===== src/rtl/wb_bus_ctrl_pkg.sv =====
// Shared definitions for the Wishbone bus controller and its address decoder.
package wb_bus_ctrl_pkg;

  typedef enum logic [1:0] {
    ST_IDLE   = 2'd0,
    ST_DECODE = 2'd1,
    ST_ACCESS = 2'd2,
    ST_RESP   = 2'd3
  } state_t;

  // Slave index field is wide enough for indices 0..7 plus the miss sentinel.
  localparam int               SEL_W        = 4;
  localparam logic [SEL_W-1:0] NO_SLAVE     = 4'd8;
  localparam logic [31:0]      DEF_ERR_DATA = 32'hDEADBEEF;

  // Watchdog counter width; a disabled watchdog still keeps a 1-bit counter.
  function automatic int cnt_width(input int timeout);
    return (timeout < 1) ? 1 : $clog2(timeout + 1);
  endfunction

endpackage


===== src/rtl/wb_addr_decode.sv =====
// Combinational base/mask address decoder with lowest-index priority.
module wb_addr_decode
  import wb_bus_ctrl_pkg::*;
#(
  parameter int              NS       = 4,
  parameter logic [32*NS-1:0] SLV_BASE = '0,
  parameter logic [32*NS-1:0] SLV_MASK = '0
) (
  input  logic [31:0]      adr,
  output logic             hit,
  output logic [SEL_W-1:0] idx
);

  // Scan from the top so the lowest matching window is the last writer.
  always_comb begin
    hit = 1'b0;
    idx = NO_SLAVE;
    for (int i = NS - 1; i >= 0; i--) begin
      if ((adr & SLV_MASK[32*i +: 32]) == SLV_BASE[32*i +: 32]) begin
        hit = 1'b1;
        idx = SEL_W'(i);
      end
    end
  end

endmodule


===== src/rtl/wb_bus_ctrl.sv =====
// Wishbone sequencing controller: registered decode, one slave strobe per
// transaction, registered ack/err/data back to the master, timeout watchdog.
// Optional fault capture is enabled with `define BUS_FAULT_CAPTURE_EN.
//
// state     | meaning
// ST_IDLE   | waiting for master cyc & stb, counter cleared
// ST_DECODE | address and slave index registered, choose access or error
// ST_ACCESS | selected slave strobed, watchdog counting
// ST_RESP   | one-cycle ack or err to master
module wb_bus_ctrl
  import wb_bus_ctrl_pkg::*;
#(
  parameter int               NS       = 4,
  parameter logic [32*NS-1:0] SLV_BASE = {32'h08000100, 32'h08000000,
                                          32'h00010000, 32'h00000000},
  parameter logic [32*NS-1:0] SLV_MASK = {32'hFFFFFFF0, 32'hFFFFFFF0,
                                          32'hFFFF0000, 32'hFFFF0000},
  parameter int               TIMEOUT  = 255,
  parameter logic [31:0]      ERR_DATA = DEF_ERR_DATA
) (
  input  logic             wb_clk_i,
  input  logic             wb_rst_i,
  input  logic [31:0]      m_wb_adr_i,
  input  logic             m_wb_cyc_i,
  input  logic             m_wb_stb_i,
  output logic [31:0]      m_wb_dat_o,
  output logic             m_wb_ack_o,
  output logic             m_wb_err_o,
  output logic [NS-1:0]    s_wb_stb_o,
  input  logic [32*NS-1:0] s_wb_dat_i,
  input  logic [NS-1:0]    s_wb_ack_i,
  output logic             busy_o,
  output logic [31:0]      fault_adr_o,
  output logic             fault_valid_o,
  input  logic             fault_clr_i
);

  localparam int          CW      = cnt_width(TIMEOUT);
  localparam logic [CW-1:0] CNT_MAX = '1;
  localparam logic [CW-1:0] TO_VAL  = CW'(TIMEOUT);

  state_t           state;
  logic [SEL_W-1:0] sel_q;
  logic [31:0]      adr_q;
  logic [CW-1:0]    cnt_q;

  logic             dec_hit;
  logic [SEL_W-1:0] dec_idx;
  logic             ack_sel;
  logic [31:0]      dat_sel;
  logic [NS-1:0]    stb_sel;
  logic [CW-1:0]    cnt_inc;
  logic             timeout_hit;
  logic             miss;
  logic             err_set;

  wb_addr_decode #(
    .NS       (NS),
    .SLV_BASE (SLV_BASE),
    .SLV_MASK (SLV_MASK)
  ) u_addr_decode (
    .adr (m_wb_adr_i),
    .hit (dec_hit),
    .idx (dec_idx)
  );

  // Route the selected slave's ack/data and build its one-hot strobe.
  always_comb begin
    ack_sel = 1'b0;
    dat_sel = '0;
    stb_sel = '0;
    for (int i = 0; i < NS; i++) begin
      if (sel_q == SEL_W'(i)) begin
        ack_sel    = s_wb_ack_i[i];
        dat_sel    = s_wb_dat_i[32*i +: 32];
        stb_sel[i] = 1'b1;
      end
    end
    cnt_inc     = (cnt_q == CNT_MAX) ? cnt_q : cnt_q + CW'(1);
    timeout_hit = (TIMEOUT != 0) && (cnt_inc == TO_VAL);
    miss        = (sel_q == NO_SLAVE);
    err_set     = m_wb_cyc_i &&
                  (((state == ST_DECODE) && miss) ||
                   ((state == ST_ACCESS) && !ack_sel && timeout_hit));
  end

  // Transaction sequencer with registered master/slave outputs and watchdog.
  always_ff @(posedge wb_clk_i) begin
    if (!wb_rst_i) begin
      state      <= ST_IDLE;
      sel_q      <= NO_SLAVE;
      adr_q      <= '0;
      cnt_q      <= '0;
      m_wb_dat_o <= '0;
      m_wb_ack_o <= 1'b0;
      m_wb_err_o <= 1'b0;
      s_wb_stb_o <= '0;
      busy_o     <= 1'b0;
    end else begin
      m_wb_ack_o <= 1'b0;
      m_wb_err_o <= 1'b0;
      case (state)
        ST_IDLE: begin
          cnt_q <= '0;
          if (m_wb_cyc_i && m_wb_stb_i) begin
            state  <= ST_DECODE;
            adr_q  <= m_wb_adr_i;
            sel_q  <= dec_hit ? dec_idx : NO_SLAVE;
            busy_o <= 1'b1;
          end
        end
        ST_DECODE: begin
          if (!m_wb_cyc_i) begin
            state  <= ST_IDLE;
            busy_o <= 1'b0;
          end else if (miss) begin
            state      <= ST_RESP;
            m_wb_err_o <= 1'b1;
            m_wb_dat_o <= ERR_DATA;
          end else begin
            state      <= ST_ACCESS;
            s_wb_stb_o <= stb_sel;
          end
        end
        ST_ACCESS: begin
          if (!m_wb_cyc_i) begin
            state      <= ST_IDLE;
            s_wb_stb_o <= '0;
            cnt_q      <= '0;
            busy_o     <= 1'b0;
          end else if (ack_sel) begin
            state      <= ST_RESP;
            m_wb_ack_o <= 1'b1;
            m_wb_dat_o <= dat_sel;
            s_wb_stb_o <= '0;
            cnt_q      <= '0;
          end else if (timeout_hit) begin
            state      <= ST_RESP;
            m_wb_err_o <= 1'b1;
            m_wb_dat_o <= ERR_DATA;
            s_wb_stb_o <= '0;
            cnt_q      <= '0;
          end else begin
            cnt_q <= cnt_inc;
          end
        end
        ST_RESP: begin
          state  <= ST_IDLE;
          busy_o <= 1'b0;
        end
        default: begin
          state      <= ST_IDLE;
          s_wb_stb_o <= '0;
          busy_o     <= 1'b0;
        end
      endcase
    end
  end

`ifdef BUS_FAULT_CAPTURE_EN
  // Sticky fault capture; a new fault outranks a simultaneous clear.
  always_ff @(posedge wb_clk_i) begin
    if (!wb_rst_i) begin
      fault_adr_o   <= '0;
      fault_valid_o <= 1'b0;
    end else if (err_set) begin
      fault_adr_o   <= adr_q;
      fault_valid_o <= 1'b1;
    end else if (fault_clr_i) begin
      fault_valid_o <= 1'b0;
    end
  end
`else
  logic unused_fault;
  assign unused_fault  = fault_clr_i ^ err_set ^ (^adr_q);
  assign fault_adr_o   = '0;
  assign fault_valid_o = 1'b0;
`endif

endmodule


===== config.mk =====
export PLATFORM = ihp-sg13g2
export DESIGN_NAME = wb_bus_ctrl
export DESIGN_NICKNAME = d
export VERILOG_FILES = /design/src/rtl/wb_bus_ctrl_pkg.sv /design/src/rtl/wb_addr_decode.sv /design/src/rtl/wb_bus_ctrl.sv
export SDC_FILE = /design/constraint.sdc
export NUM_CORES = 1
export LEC_CHECK = 0
export BUFFER_PORTS_ARGS = -buffer_cell sg13g2_buf_2
export CAP_MARGIN = 20
export CORE_AREA = 20 20 146 149
export CTS_BUF_LIST = sg13g2_buf_8 sg13g2_buf_16
export DETAILED_ROUTE_END_ITERATION = 8
export DIE_AREA = 0 0 166 169
export GPL_ROUTABILITY_DRIVEN = 0
export MAX_ROUTING_LAYER = Metal4
export PLACE_DENSITY = 0.86
export SLEW_MARGIN = 20
export SYNTH_ARGS = -nofsm -noshare
export SYNTH_HDL_FRONTEND = slang
export SYNTH_HIERARCHICAL = 1
export SYNTH_SLANG_ARGS = --single-unit

===== constraint.sdc =====
create_clock -name wb_clk_i -period 1.1 [get_ports wb_clk_i]
set_input_delay 0.055 -clock wb_clk_i [delete_from_list [all_inputs] [get_ports wb_clk_i]]
set_output_delay 0.055 -clock wb_clk_i [all_outputs]
set_load 0.05 [all_outputs]

# Word level (Yosys, flattened, before mapping)
# Cells that the tools add are included.
[totals] n_memories=0 rom_bits=0 register_bits=53 out_inout_bits=72 latch_bits=0 in_bits=169 word_cells=97 ram_bits=0
[classes] n_lt_le_gt_ge=0 eq_ne=20 bitwise_logic=0 mul=0 n_shift=0 mux=55 n_reduce_logical=13 div=0 n_addsub=1
[ops] cell="32-bit 2-to-1 mux" count=9
[ops] cell="32-bit one-hot mux with 2 select lines" count=1
[ops] cell="28-bit by 24-bit == test with 1-bit output (second input constant)" count=2
[ops] cell="4-bit 2-to-1 mux" count=10
[ops] cell="32-bit zero test" count=1
[ops] cell="8-bit 2-to-1 mux" count=4
[ops] cell="1-bit 2-to-1 mux" count=21
[ops] cell="16-bit by 1-bit == test with 1-bit output (second input constant)" count=1
[ops] cell="8-bit == test (second input constant)" count=2
[ops] cell="8-bit one-hot mux with 2 select lines" count=1
[ops] cell="2-bit inequality test (second input constant)" count=6
[ops] cell="2-bit 2-to-1 mux" count=5
[ops] cell="8-bit by 1-bit adder with 8-bit output (second input constant)" count=1
[ops] cell="4-bit by 2-bit == test with 1-bit output (second input constant)" count=2
[ops] cell="2-bit one-hot mux with 4 select lines" count=1
[ops] cell="4-bit one-hot mux with 2 select lines" count=1
[ops] cell="2-bit AND reduction" count=3
[ops] cell="5-bit AND reduction" count=1
[ops] cell="2-bit == test (second input constant)" count=2
[ops] cell="4-bit by 1-bit == test with 1-bit output (second input constant)" count=1
[ops] cell="4-bit == test (second input constant)" count=1
[ops] cell="4-bit zero test" count=1
[ops] cell="4-bit inequality test (second input constant)" count=1
[ops] cell="4-bit AND reduction" count=1
[ops] cell="other kinds (9)" count=10

# Longest topological paths before layout
# Gate-level depths: netlist of the first run.
[depth] ltp_word=8 depth_mapped=8 depth_no_buf=7

# Modules after synthesis
# Netlist of the first run, hierarchy kept.
[modules_own_cells] mod="wb_bus_ctrl" seq_area_each_um2=2596.4 area_each_um2=6270.5 n_inst=1 cells_each=348
[modules_own_cells] mod="wb_addr_decode" seq_area_each_um2=0.0 area_each_um2=226.8 n_inst=1 cells_each=21

# Worst setup path before layout of the first run
# Ideal clock, no wire load.
[synth_timing] path_type="register -> register" start="register sel_q[0]" end="register m_wb_dat_o[0]" path_slack_ns=-0.105 stages_incl_launch_ff=9 synth_period_minus_slack_ns=1.205 path_buffers=3 t_required_ns=0.962 arrival_ns=1.067 setup_time_ns=0.138 cell_sequence="dfrbpq_1 -> buf_16 -> nor2_2 -> and4_1 -> o21ai_1 -> a21o_1 -> buf_8 -> buf_16 -> a221oi_1"
[synth_between] elab_chain_len=8 word_cells_on_any_way=19 cone_classes="eq/ne: 6; mux: 11; reduce/logical: 2"
[synth_rtl] element="from (decl)" line="wb_bus_ctrl.sv:43" rtl="logic [SEL_W-1:0] sel_q;"
[synth_rtl] element="from (signal assigned)" line="wb_bus_ctrl.sv:108" rtl="sel_q <= dec_hit ? dec_idx : NO_SLAVE;"
[synth_rtl] element="4-bit zero test" line="wb_bus_ctrl.sv:73" rtl="if (sel_q == SEL_W'(i)) begin"
[synth_rtl] element="32-bit 2-to-1 mux / 1-bit 2-to-1 mux (equally long branches) (4 in series)" line="wb_bus_ctrl.sv:73"
[synth_rtl] element="32-bit 2-to-1 mux" line="wb_bus_ctrl.sv:131" rtl="end else if (ack_sel) begin"
[synth_rtl] element="32-bit 2-to-1 mux" line="wb_bus_ctrl.sv:126" rtl="if (!m_wb_cyc_i) begin"
[synth_rtl] element="32-bit one-hot mux with 2 select lines" line="wb_bus_ctrl.sv:102" rtl="case (state)"
[synth_rtl] element="to (signal assigned)" line="wb_bus_ctrl.sv:134" rtl="m_wb_dat_o <= dat_sel;"
[synth_rtl] element="to (decl)" line="wb_bus_ctrl.sv:26" rtl="output logic [31:0] m_wb_dat_o,"
# Several ways; a longest one is shown, not always the timed one. The select of a mux whose other input is x is not followed.
# A chain may end at the register's enable or synchronous reset.

# Worst setup path after layout of the first run
[layout_timing] start="register sel_q[0]" end="register m_wb_dat_o[9]"
# Same word-level chain as after synthesis.

==> run_results.csv, run 1 <==
group,metric,value,unit
placement,placement.setup.worst_slack,-0.141,ns
sta,final.setup_skew,0.00574,ns
cts,tritoncts_clock_tree,"built",
finish,post_route_cells_drive_above_1_share,37.7,%
die,initial_utilization,41.4,%
die,die_y,169,um
setup_path,reg2regPathDepth,7,
logic_synthesis,yosys_most_used_dff,"sg13g2_dfrbpq_1",
logic_synthesis,synth_simple_gate_area_share,17.2,%
setup_path,criticalPathCategory,"register to register",
setup_path,worst-r2r-setup-slack,-0.11,ns
drt,routed_vias_inst,5.44,
drt,avgRoutedWirePerCell,27.9,um
cts,clock_tree.root_cell,"sg13g2_buf_8",
run_status,failed_checks,"setup timing",
sta,worst_slack,-0.113,ns
global_routing,grt_start_max_net_pins,9,
pwr,ir_drop,13500,uV
global_routing,globalRouteOverflowTotal,0,
worst_hold_path,worstHoldStart,"wb_rst_i",
sta,time_the_worst_path_needs_with_i_o_delays_and_setup,1.21,ns
setup_path,rr_startpoint,"sel_q[0]$_SDFFE_PN0P_",
pwr,share_clk_of_total_power,24.5,%
setup_path,crit_path_max_fanout,6,
cts,htree_levels,3,
finish,insertedDiodeCount,0,
pwr,sequentialPowerShare,60.3,%
pwr,power-per-cell-area,478,mW/mm^2
sta,total_setup_violations_reported_at_the_end_of_the_flow,39,
pwr,power_frac_comb,15.2,%
run_status,outcome,"finished with violations",
setup_path,timing.critical_path.to_type,"register",
sta,final_max_slew_viol_count,0,
worst_hold_path,min_path_cells,3,
logic_synthesis,syn_area,0.00650,sq mm
logic_synthesis,dominant_combinational_cell_family_by_area_after_synthesis,"multiplexers",
drt,drt_first_iter_violations,215,
drt,final_antenna_net_count,0,
setup_path,r2r_end,"m_wb_dat_o[9]$_SDFFE_PN0P_",
pwr,switching_portion_of_total_power,19.9,%
pwr,leakage_dissipation,453,nW
logic_synthesis,yosys_register_bits,53,
pwr,internal_power_consumption,3.59,mW
die,floorplan_core_area,0.0157,sq mm
sta,timing.hold.ws,0.0978,ns
sta,max_clock_freq,824,MHz
logic_synthesis,synth_area_per_cell,17.6,sq um
cts,cts-hold-fix-buffers,0,
setup_path,worst_setup_path_start_kind,"register",
global_routing,number_of_global_route_vias_before_repair,3946,
logic_synthesis,post_synth_mux_area_share,19.3,%
placement,detailed_place_hpwl,16800,um
logic_synthesis,synth_compound_area_share,11.9,%
die,rows,33,
setup_path,crit_required,1.13,ns
cts,cts_buffer_depth,2,
drt,wl,19300,um
die,ios,241,
cts,worst_setup_hold_path_clk_slew,0.03,ns
cts,clock_sinks,53,
cts,cts_buffers,9,
placement,placement.io_buffers,202,
logic_synthesis,ys_types,36,
finish,area_growth_syn_to_layout,44.3,%
worst_hold_path,worstHoldEndpoint,"m_wb_dat_o[29]$_SDFFE_PN0P_",
worst_hold_path,worst_hold_path_type,"primary input to register",
sta,min_period_over_period,110,%
finish,design.final.nets,856,
finish,final.fill_count,834,
setup_path,worst-endpoint-arrival,1.24,ns
global_routing,gr-usage-all-layers,12.6,%
sta,fanout_violations,0,
drt,remaining_drc_errors,0,
sta,tightestPinTransition,0.287,ns
global_routing,antenna_violations_before_repair,0,
drt,detailroute.via_count,3762,
pwr,total_switching_power,0.893,mW
logic_synthesis,yosys.area_share.xor_xnor,0.223,%
die,floorplan.die_area,0.0281,sq mm
drt,firstDrtPassIters,5,
logic_synthesis,synth_warnings,4,
die,die_w,166,um
job,drv.max_cap_violation_count,0,
sta,max_slew_margin,88.6,%
sta,hold_viol_final,0,
die,well_tap_count,0,
logic_synthesis,syn-instance-count,369,
logic_synthesis,synth_seq_area_share,40.0,%
cts,clk_latency,0.18,ns
sta,rsz0062_at_grt,"true",
global_routing,grt_pass1_wl,28200,um
## kinds of logic (layout without fill, tap and decap cells)
| group | after synthesis | in the layout |
|---|---|---|
| flip-flops | 53 | 53 |
| multiplexers | 34 | 34 |
| buffers and inverters | 88 | 327 |
| AO/OA/AOI/OAI | 67 | 67 |
| other | 3 | 87 |
| AND/OR/NAND/NOR | 123 | 123 |
| XOR/XNOR | 1 | 1 |
## synthesized netlist by cell type, drive strengths merged, types with 2 or more instances
master	n	area [sq um]
nand2	53	385
nor3	8	87.1
a21o	3	38.1
nand4	4	43.5
and4	2	29.0
a221oi	27	392
mux4	32	1220
and2	6	54.4
inv	34	185
or2	2	18.1
nor2	13	102
o21ai	20	181
buf	54	530
nand3b	2	25.4
nand2b	5	45.4
mux2	2	36.3
nor4	7	120
dfrbpq	53	2600
a21oi	15	142
a22oi	2	21.7
tielo	2	14.5
nand3	12	109
nor2b	5	49.0
and3	3	38.1
## worst max path at each step
stage / startpoint / to / slack (ns) / depth (start not counted)
6_report: sel_q[0]$_SDFFE_PN0P_ / m_wb_dat_o[9]$_SDFFE_PN0P_ / -0.11 / 7
5_1_grt: sel_q[0]$_SDFFE_PN0P_ / m_wb_dat_o[9]$_SDFFE_PN0P_ / -0.19 / 7
4_1_cts: sel_q[0]$_SDFFE_PN0P_ / m_wb_dat_o[6]$_SDFFE_PN0P_ / -0.09 / 6
3_5_place_dp: sel_q[0]$_SDFFE_PN0P_ / m_wb_dat_o[1]$_SDFFE_PN0P_ / -0.14 / 6
3_3_place_gp: sel_q[0]$_SDFFE_PN0P_ / m_wb_dat_o[5]$_SDFFE_PN0P_ / -0.07 / 6
2_1_floorplan: sel_q[0]$_SDFFE_PN0P_ / m_wb_dat_o[0]$_SDFFE_PN0P_ / -0.05 / 7
## power groups by stage
stage	Clock [mW]	Sequential [mW]	Combinational [mW]
global placement	0	2.72	0.641
finish	1.10	2.70	0.682
global route	1.19	2.70	0.727
floorplan	0	2.82	0.310
CTS	1.12	2.70	0.667
detailed placement	0	2.73	0.660
## layout by cell type (no fill, tap or decap), drive strengths merged, types with 2 or more instances in the layout
cell type	netlist	routed
buf	54	286
mux4	32	32
a21oi	15	15
a21o	3	3
or2	2	2
nor3	8	8
tiehi	1	53
nor2b	5	5
o21ai	20	20
nand4	4	4
dfrbpq	53	53
and4	2	2
nand3	12	12
and2	6	6
nor2	13	13
a22oi	2	2
tielo	2	34
nand3b	2	2
nor4	7	7
nand2	53	53
and3	3	3
inv	34	41
mux2	2	2
a221oi	27	27
nand2b	5	5
## routing by layer
metal,wire length [um],vias to the layer above,track usage (%),share of wire [%]
Metal1,-,1940,-,-
Metal2,10400,1701,23.9,54
Metal3,8080,121,13.1,42
Metal4,877,0,0.701,4.5
Metal5,0,-,-,0
## per-stage QoR
stage	utilization [%]	area (sq um)	power, mW	cells	setup TNS, ns
floorplan	-	7110	3.13	453	-1.01
global placement	56.9	8920	3.36	663	-1.67
detailed placement	56.9	8920	3.39	663	-4.01
CTS	59.1	9270	4.49	684	-2.48
global route	59.8	9380	4.62	692	-5.77
finish	59.8	9380	4.48	692	-2.41
## worst max-delay path, stage by stage (launching register included)
cell and delay [ns]:
sg13g2_dfrbpq_2 0.20, sg13g2_buf_2 0.08, sg13g2_nor2_2 0.06, sg13g2_and4_1 0.15, sg13g2_o21ai_1 0.08, sg13g2_a21o_2 0.21, sg13g2_buf_2 0.11, sg13g2_a221oi_1 0.16
## area by class of cell
class                   instances  area, sq um  share of cell area, %
multi-input cells             225         3220                   34.3
flip-flops and latches         53         2600                   27.7
repair buffers                277         2500                   26.6
tie cells                      87          631                   6.73
clock buffers                   9          212                   2.26
inverters                      34          185                   1.97
clock inverters                 7         38.1                  0.406
## state kept, by name, indices dropped and copies added, names as in the netlist
signal / cells
state: 2
sel_q: 4
s_wb_stb_o: 4
m_wb_err_o: 1
m_wb_ack_o: 1
busy_o: 1
m_wb_dat_o: 32
cnt_q: 8
## what timing repair did
action / in CTS / in global routing
pin swaps: 6 / 17
gates resized for setup: 15 / 13
setup buffers: 5 / 8
endpoints found under the setup margin: 42 / 45
Note: power is estimated with default switching activity, not from simulation.
==> run 2, diff against run 1 <==
--- a/config.mk
+++ b/config.mk
@@ -14,6 +14,7 @@
 export GPL_ROUTABILITY_DRIVEN = 0
 export MAX_ROUTING_LAYER = Metal4
 export PLACE_DENSITY = 0.86
+export SETUP_SLACK_MARGIN = 0.4
 export SLEW_MARGIN = 20
 export SYNTH_ARGS = -nofsm -noshare
 export SYNTH_HDL_FRONTEND = slang
==> run 2 against run 1 <==
- the flow still finishes with violations (setup timing)
- sequential power hardly changed
- routed wire length grew 1.6%
- global-route usage is essentially flat
- die area unchanged
- via count is 0.90% higher
==> run_results.csv, run 2 (synthesis results as in run 1) <==
group,metric,value,unit
setup_path,crit_path_max_fanout,5,
sta,final.setup_skew,0.00276,ns
worst_hold_path,min_path_cells,2,
placement,placement.io_buffers,202,
drt,routed_vias_inst,5.32,
sta,hold_viol_final,0,
pwr,ir_drop,14100,uV
finish,insertedDiodeCount,0,
global_routing,globalRouteOverflowTotal,0,
setup_path,criticalPathCategory,"register to register",
placement,placement.cell_area,0.00910,sq mm
drt,detailroute.via_count,3796,
sta,rsz0062_at_grt,"true",
setup_path,timing.critical_path.to_type,"register",
cts,clock_sinks,53,
pwr,switching_portion_of_total_power,19.8,%
drt,final_antenna_net_count,0,
pwr,power_frac_comb,15.9,%
sta,fanout_violations,0,
finish,most-common-layout-cells,"215 x sg13g2_buf_2, 69 x sg13g2_buf_1, 53 x sg13g2_tiehi",
cts,clock_tree.root_cell,"sg13g2_buf_8",
sta,timing.setup.tns,-2.66,ns
run_status,failed_checks,"setup timing",
die,initial_utilization,41.4,%
die,ios,241,
cts,worst_setup_hold_path_clk_slew,0.03,ns
sta,final_max_slew_viol_count,0,
setup_path,reg2regPathDepth,6,
drt,wl,19600,um
die,rows,33,
setup_path,worst_setup_path_start_kind,"register",
die,well_tap_count,0,
global_routing,grt_pass1_wl,28300,um
pwr,sequentialPowerShare,60.3,%
die,floorplan.die_area,0.0281,sq mm
finish,largest_reg_flops,32,
setup_path,crit_chain,"nor2b_1, and4_1, o21ai_1, a21o_2, buf_8, a221oi_1",
finish,area_growth_syn_to_layout,49.8,%
drt,firstDrtPassIters,4,
run_status,outcome,"finished with violations",
cts,clk_latency,0.18,ns
cts,cts_buffers,9,
sta,total_setup_violations_reported_at_the_end_of_the_flow,45,
setup_path,critical_path.max_stage_delay,0.21,ns
sta,worst_slack,-0.0958,ns
cts,htree_levels,3,
job,drv.max_cap_violation_count,0,
drt,remaining_drc_errors,0,
global_routing,grt_start_max_net_pins,9,
setup_path,worst-endpoint-arrival,1.22,ns
sta,time_the_worst_path_needs_with_i_o_delays_and_setup,1.20,ns
global_routing,gr-usage-all-layers,12.6,%
sta,tightestPinTransition,0.220,ns
pwr,power-per-cell-area,461,mW/mm^2
finish,design.final.nets,881,
finish,largest_registers,"m_wb_dat_o: 32 flops, cnt_q: 8 flops",
placement,placement.setup.worst_slack,-0.101,ns
pwr,leakage_dissipation,436,nW
die,floorplan_core_area,0.0157,sq mm
sta,min_period_over_period,109,%
cts,cts_buffer_depth,2,
die,die_w,166,um
sta,max_slew_margin,91.2,%
global_routing,antenna_violations_before_repair,0,
placement,detailed_place_hpwl,16500,um
finish,largest_reg_by_ff_count,"m_wb_dat_o",
setup_path,crit_required,1.13,ns
finish,mostFrequentLayoutCell,"sg13g2_buf_2",
finish,stdcell_area,0.00973,sq mm
sta,max_clock_freq,836,MHz
die,die_y,169,um
finish,post_route_cells_drive_above_1_share,38.4,%
setup_path,crit_path_top_delay_cell,"sg13g2_a21o_2",
global_routing,number_of_global_route_vias_before_repair,3964,
worst_hold_path,worst_hold_path_type,"primary input to register",
drt,avgRoutedWirePerCell,27.5,um
pwr,total_switching_power,0.889,mW
cts,tritoncts_clock_tree,"built",
drt,drt_first_iter_violations,264,
pwr,share_clk_of_total_power,23.8,%
pwr,internal_power_consumption,3.60,mW
run 2: changes by cell type in the layout (fill, tap and decap cells not counted), moves of 2 or more:
| cell | previous run | this run |
|---|---|---|
| sg13g2_buf_8 | 12 | 22 |
| sg13g2_nor2_1 | 11 | 8 |
| sg13g2_a21oi_1 | 10 | 8 |
| sg13g2_inv_1 | 41 | 36 |
| sg13g2_buf_1 | 48 | 69 |
| sg13g2_nor2_2 | 2 | 5 |
| sg13g2_a21oi_2 | 5 | 7 |
| sg13g2_buf_2 | 221 | 215 |
run 2: worst paths after layout:
path                                     from                     endpoint  slack [ns]
setup / recovery        state[0]$_SDFFE_PN0P_  m_wb_dat_o[25]$_SDFFE_PN0P_        -0.1
hold / removal                       wb_rst_i        sel_q[3]$_SDFFE_PN1P_         0.1
setup reg to reg        state[0]$_SDFFE_PN0P_  m_wb_dat_o[25]$_SDFFE_PN0P_        -0.1
hold reg to reg   m_wb_dat_o[17]$_SDFFE_PN0P_  m_wb_dat_o[17]$_SDFFE_PN0P_        0.30
run 2: final cells by class:
class / instances / area (sq um)
clock buffers: 9 / 212
inverters: 34 / 191
tie cells: 87 / 631
multi-input cells: 225 / 3250
repair buffers: 302 / 2830
flip-flops and latches: 53 / 2600
fillers: 808 / 5950
clock inverters: 3 / 16.3
run 2: routing by layer:
| layer | GRT usage, % | wire, um | vias to the layer above |
|---|---|---|---|
| Metal1 | - | - | 1987 |
| Metal2 | 24.3 | 11200 | 1690 |
| Metal3 | 13.4 | 7850 | 119 |
| Metal4 | 0 | 566 | 0 |
| Metal5 | - | 0 | - |
run 2: through the flow:
stage | total power, mW | util, % | hold slack [ns] | cells
after floorplan | 3.13 | - | 0.158 | 453
after global placement | 3.37 | 58.0 | 0.256 | 676
after detailed placement | 3.39 | 58.0 | 0.262 | 676
after CTS | 4.49 | 61.2 | 0.0746 | 704
after global routing | 4.63 | 62.0 | 0.0944 | 713
final | 4.49 | 62.0 | 0.100 | 713
run 2: worst max-delay path, delay by kind of cell (launching register included):
| family | cells | cell delay [ns] |
|---|---|---|
| buffers and inverters | 1 | 0.11 |
| AOI/OAI and AO/OA | 3 | 0.43 |
| and+or+nand+nor | 2 | 0.33 |
| DFF | 1 | 0.18 |
run 2: power groups by stage:
stage	registers, mW	logic (mW)	clock network [mW]
final	2.70	0.715	1.07
after global routing	2.71	0.759	1.16
after CTS	2.70	0.690	1.10
after detailed placement	2.73	0.658	0
after global placement	2.73	0.641	0
after floorplan	2.82	0.310	0
run 2: repair_timing:
| item | CTS | global route |
|---|---|---|
| resized for setup | 29 | 12 |
| pin swaps | 31 | 19 |
| endpoints found under the setup margin | 53 | 53 |
| setup buffers | 16 | 9 |
| hold buffers | 0 | 0 |
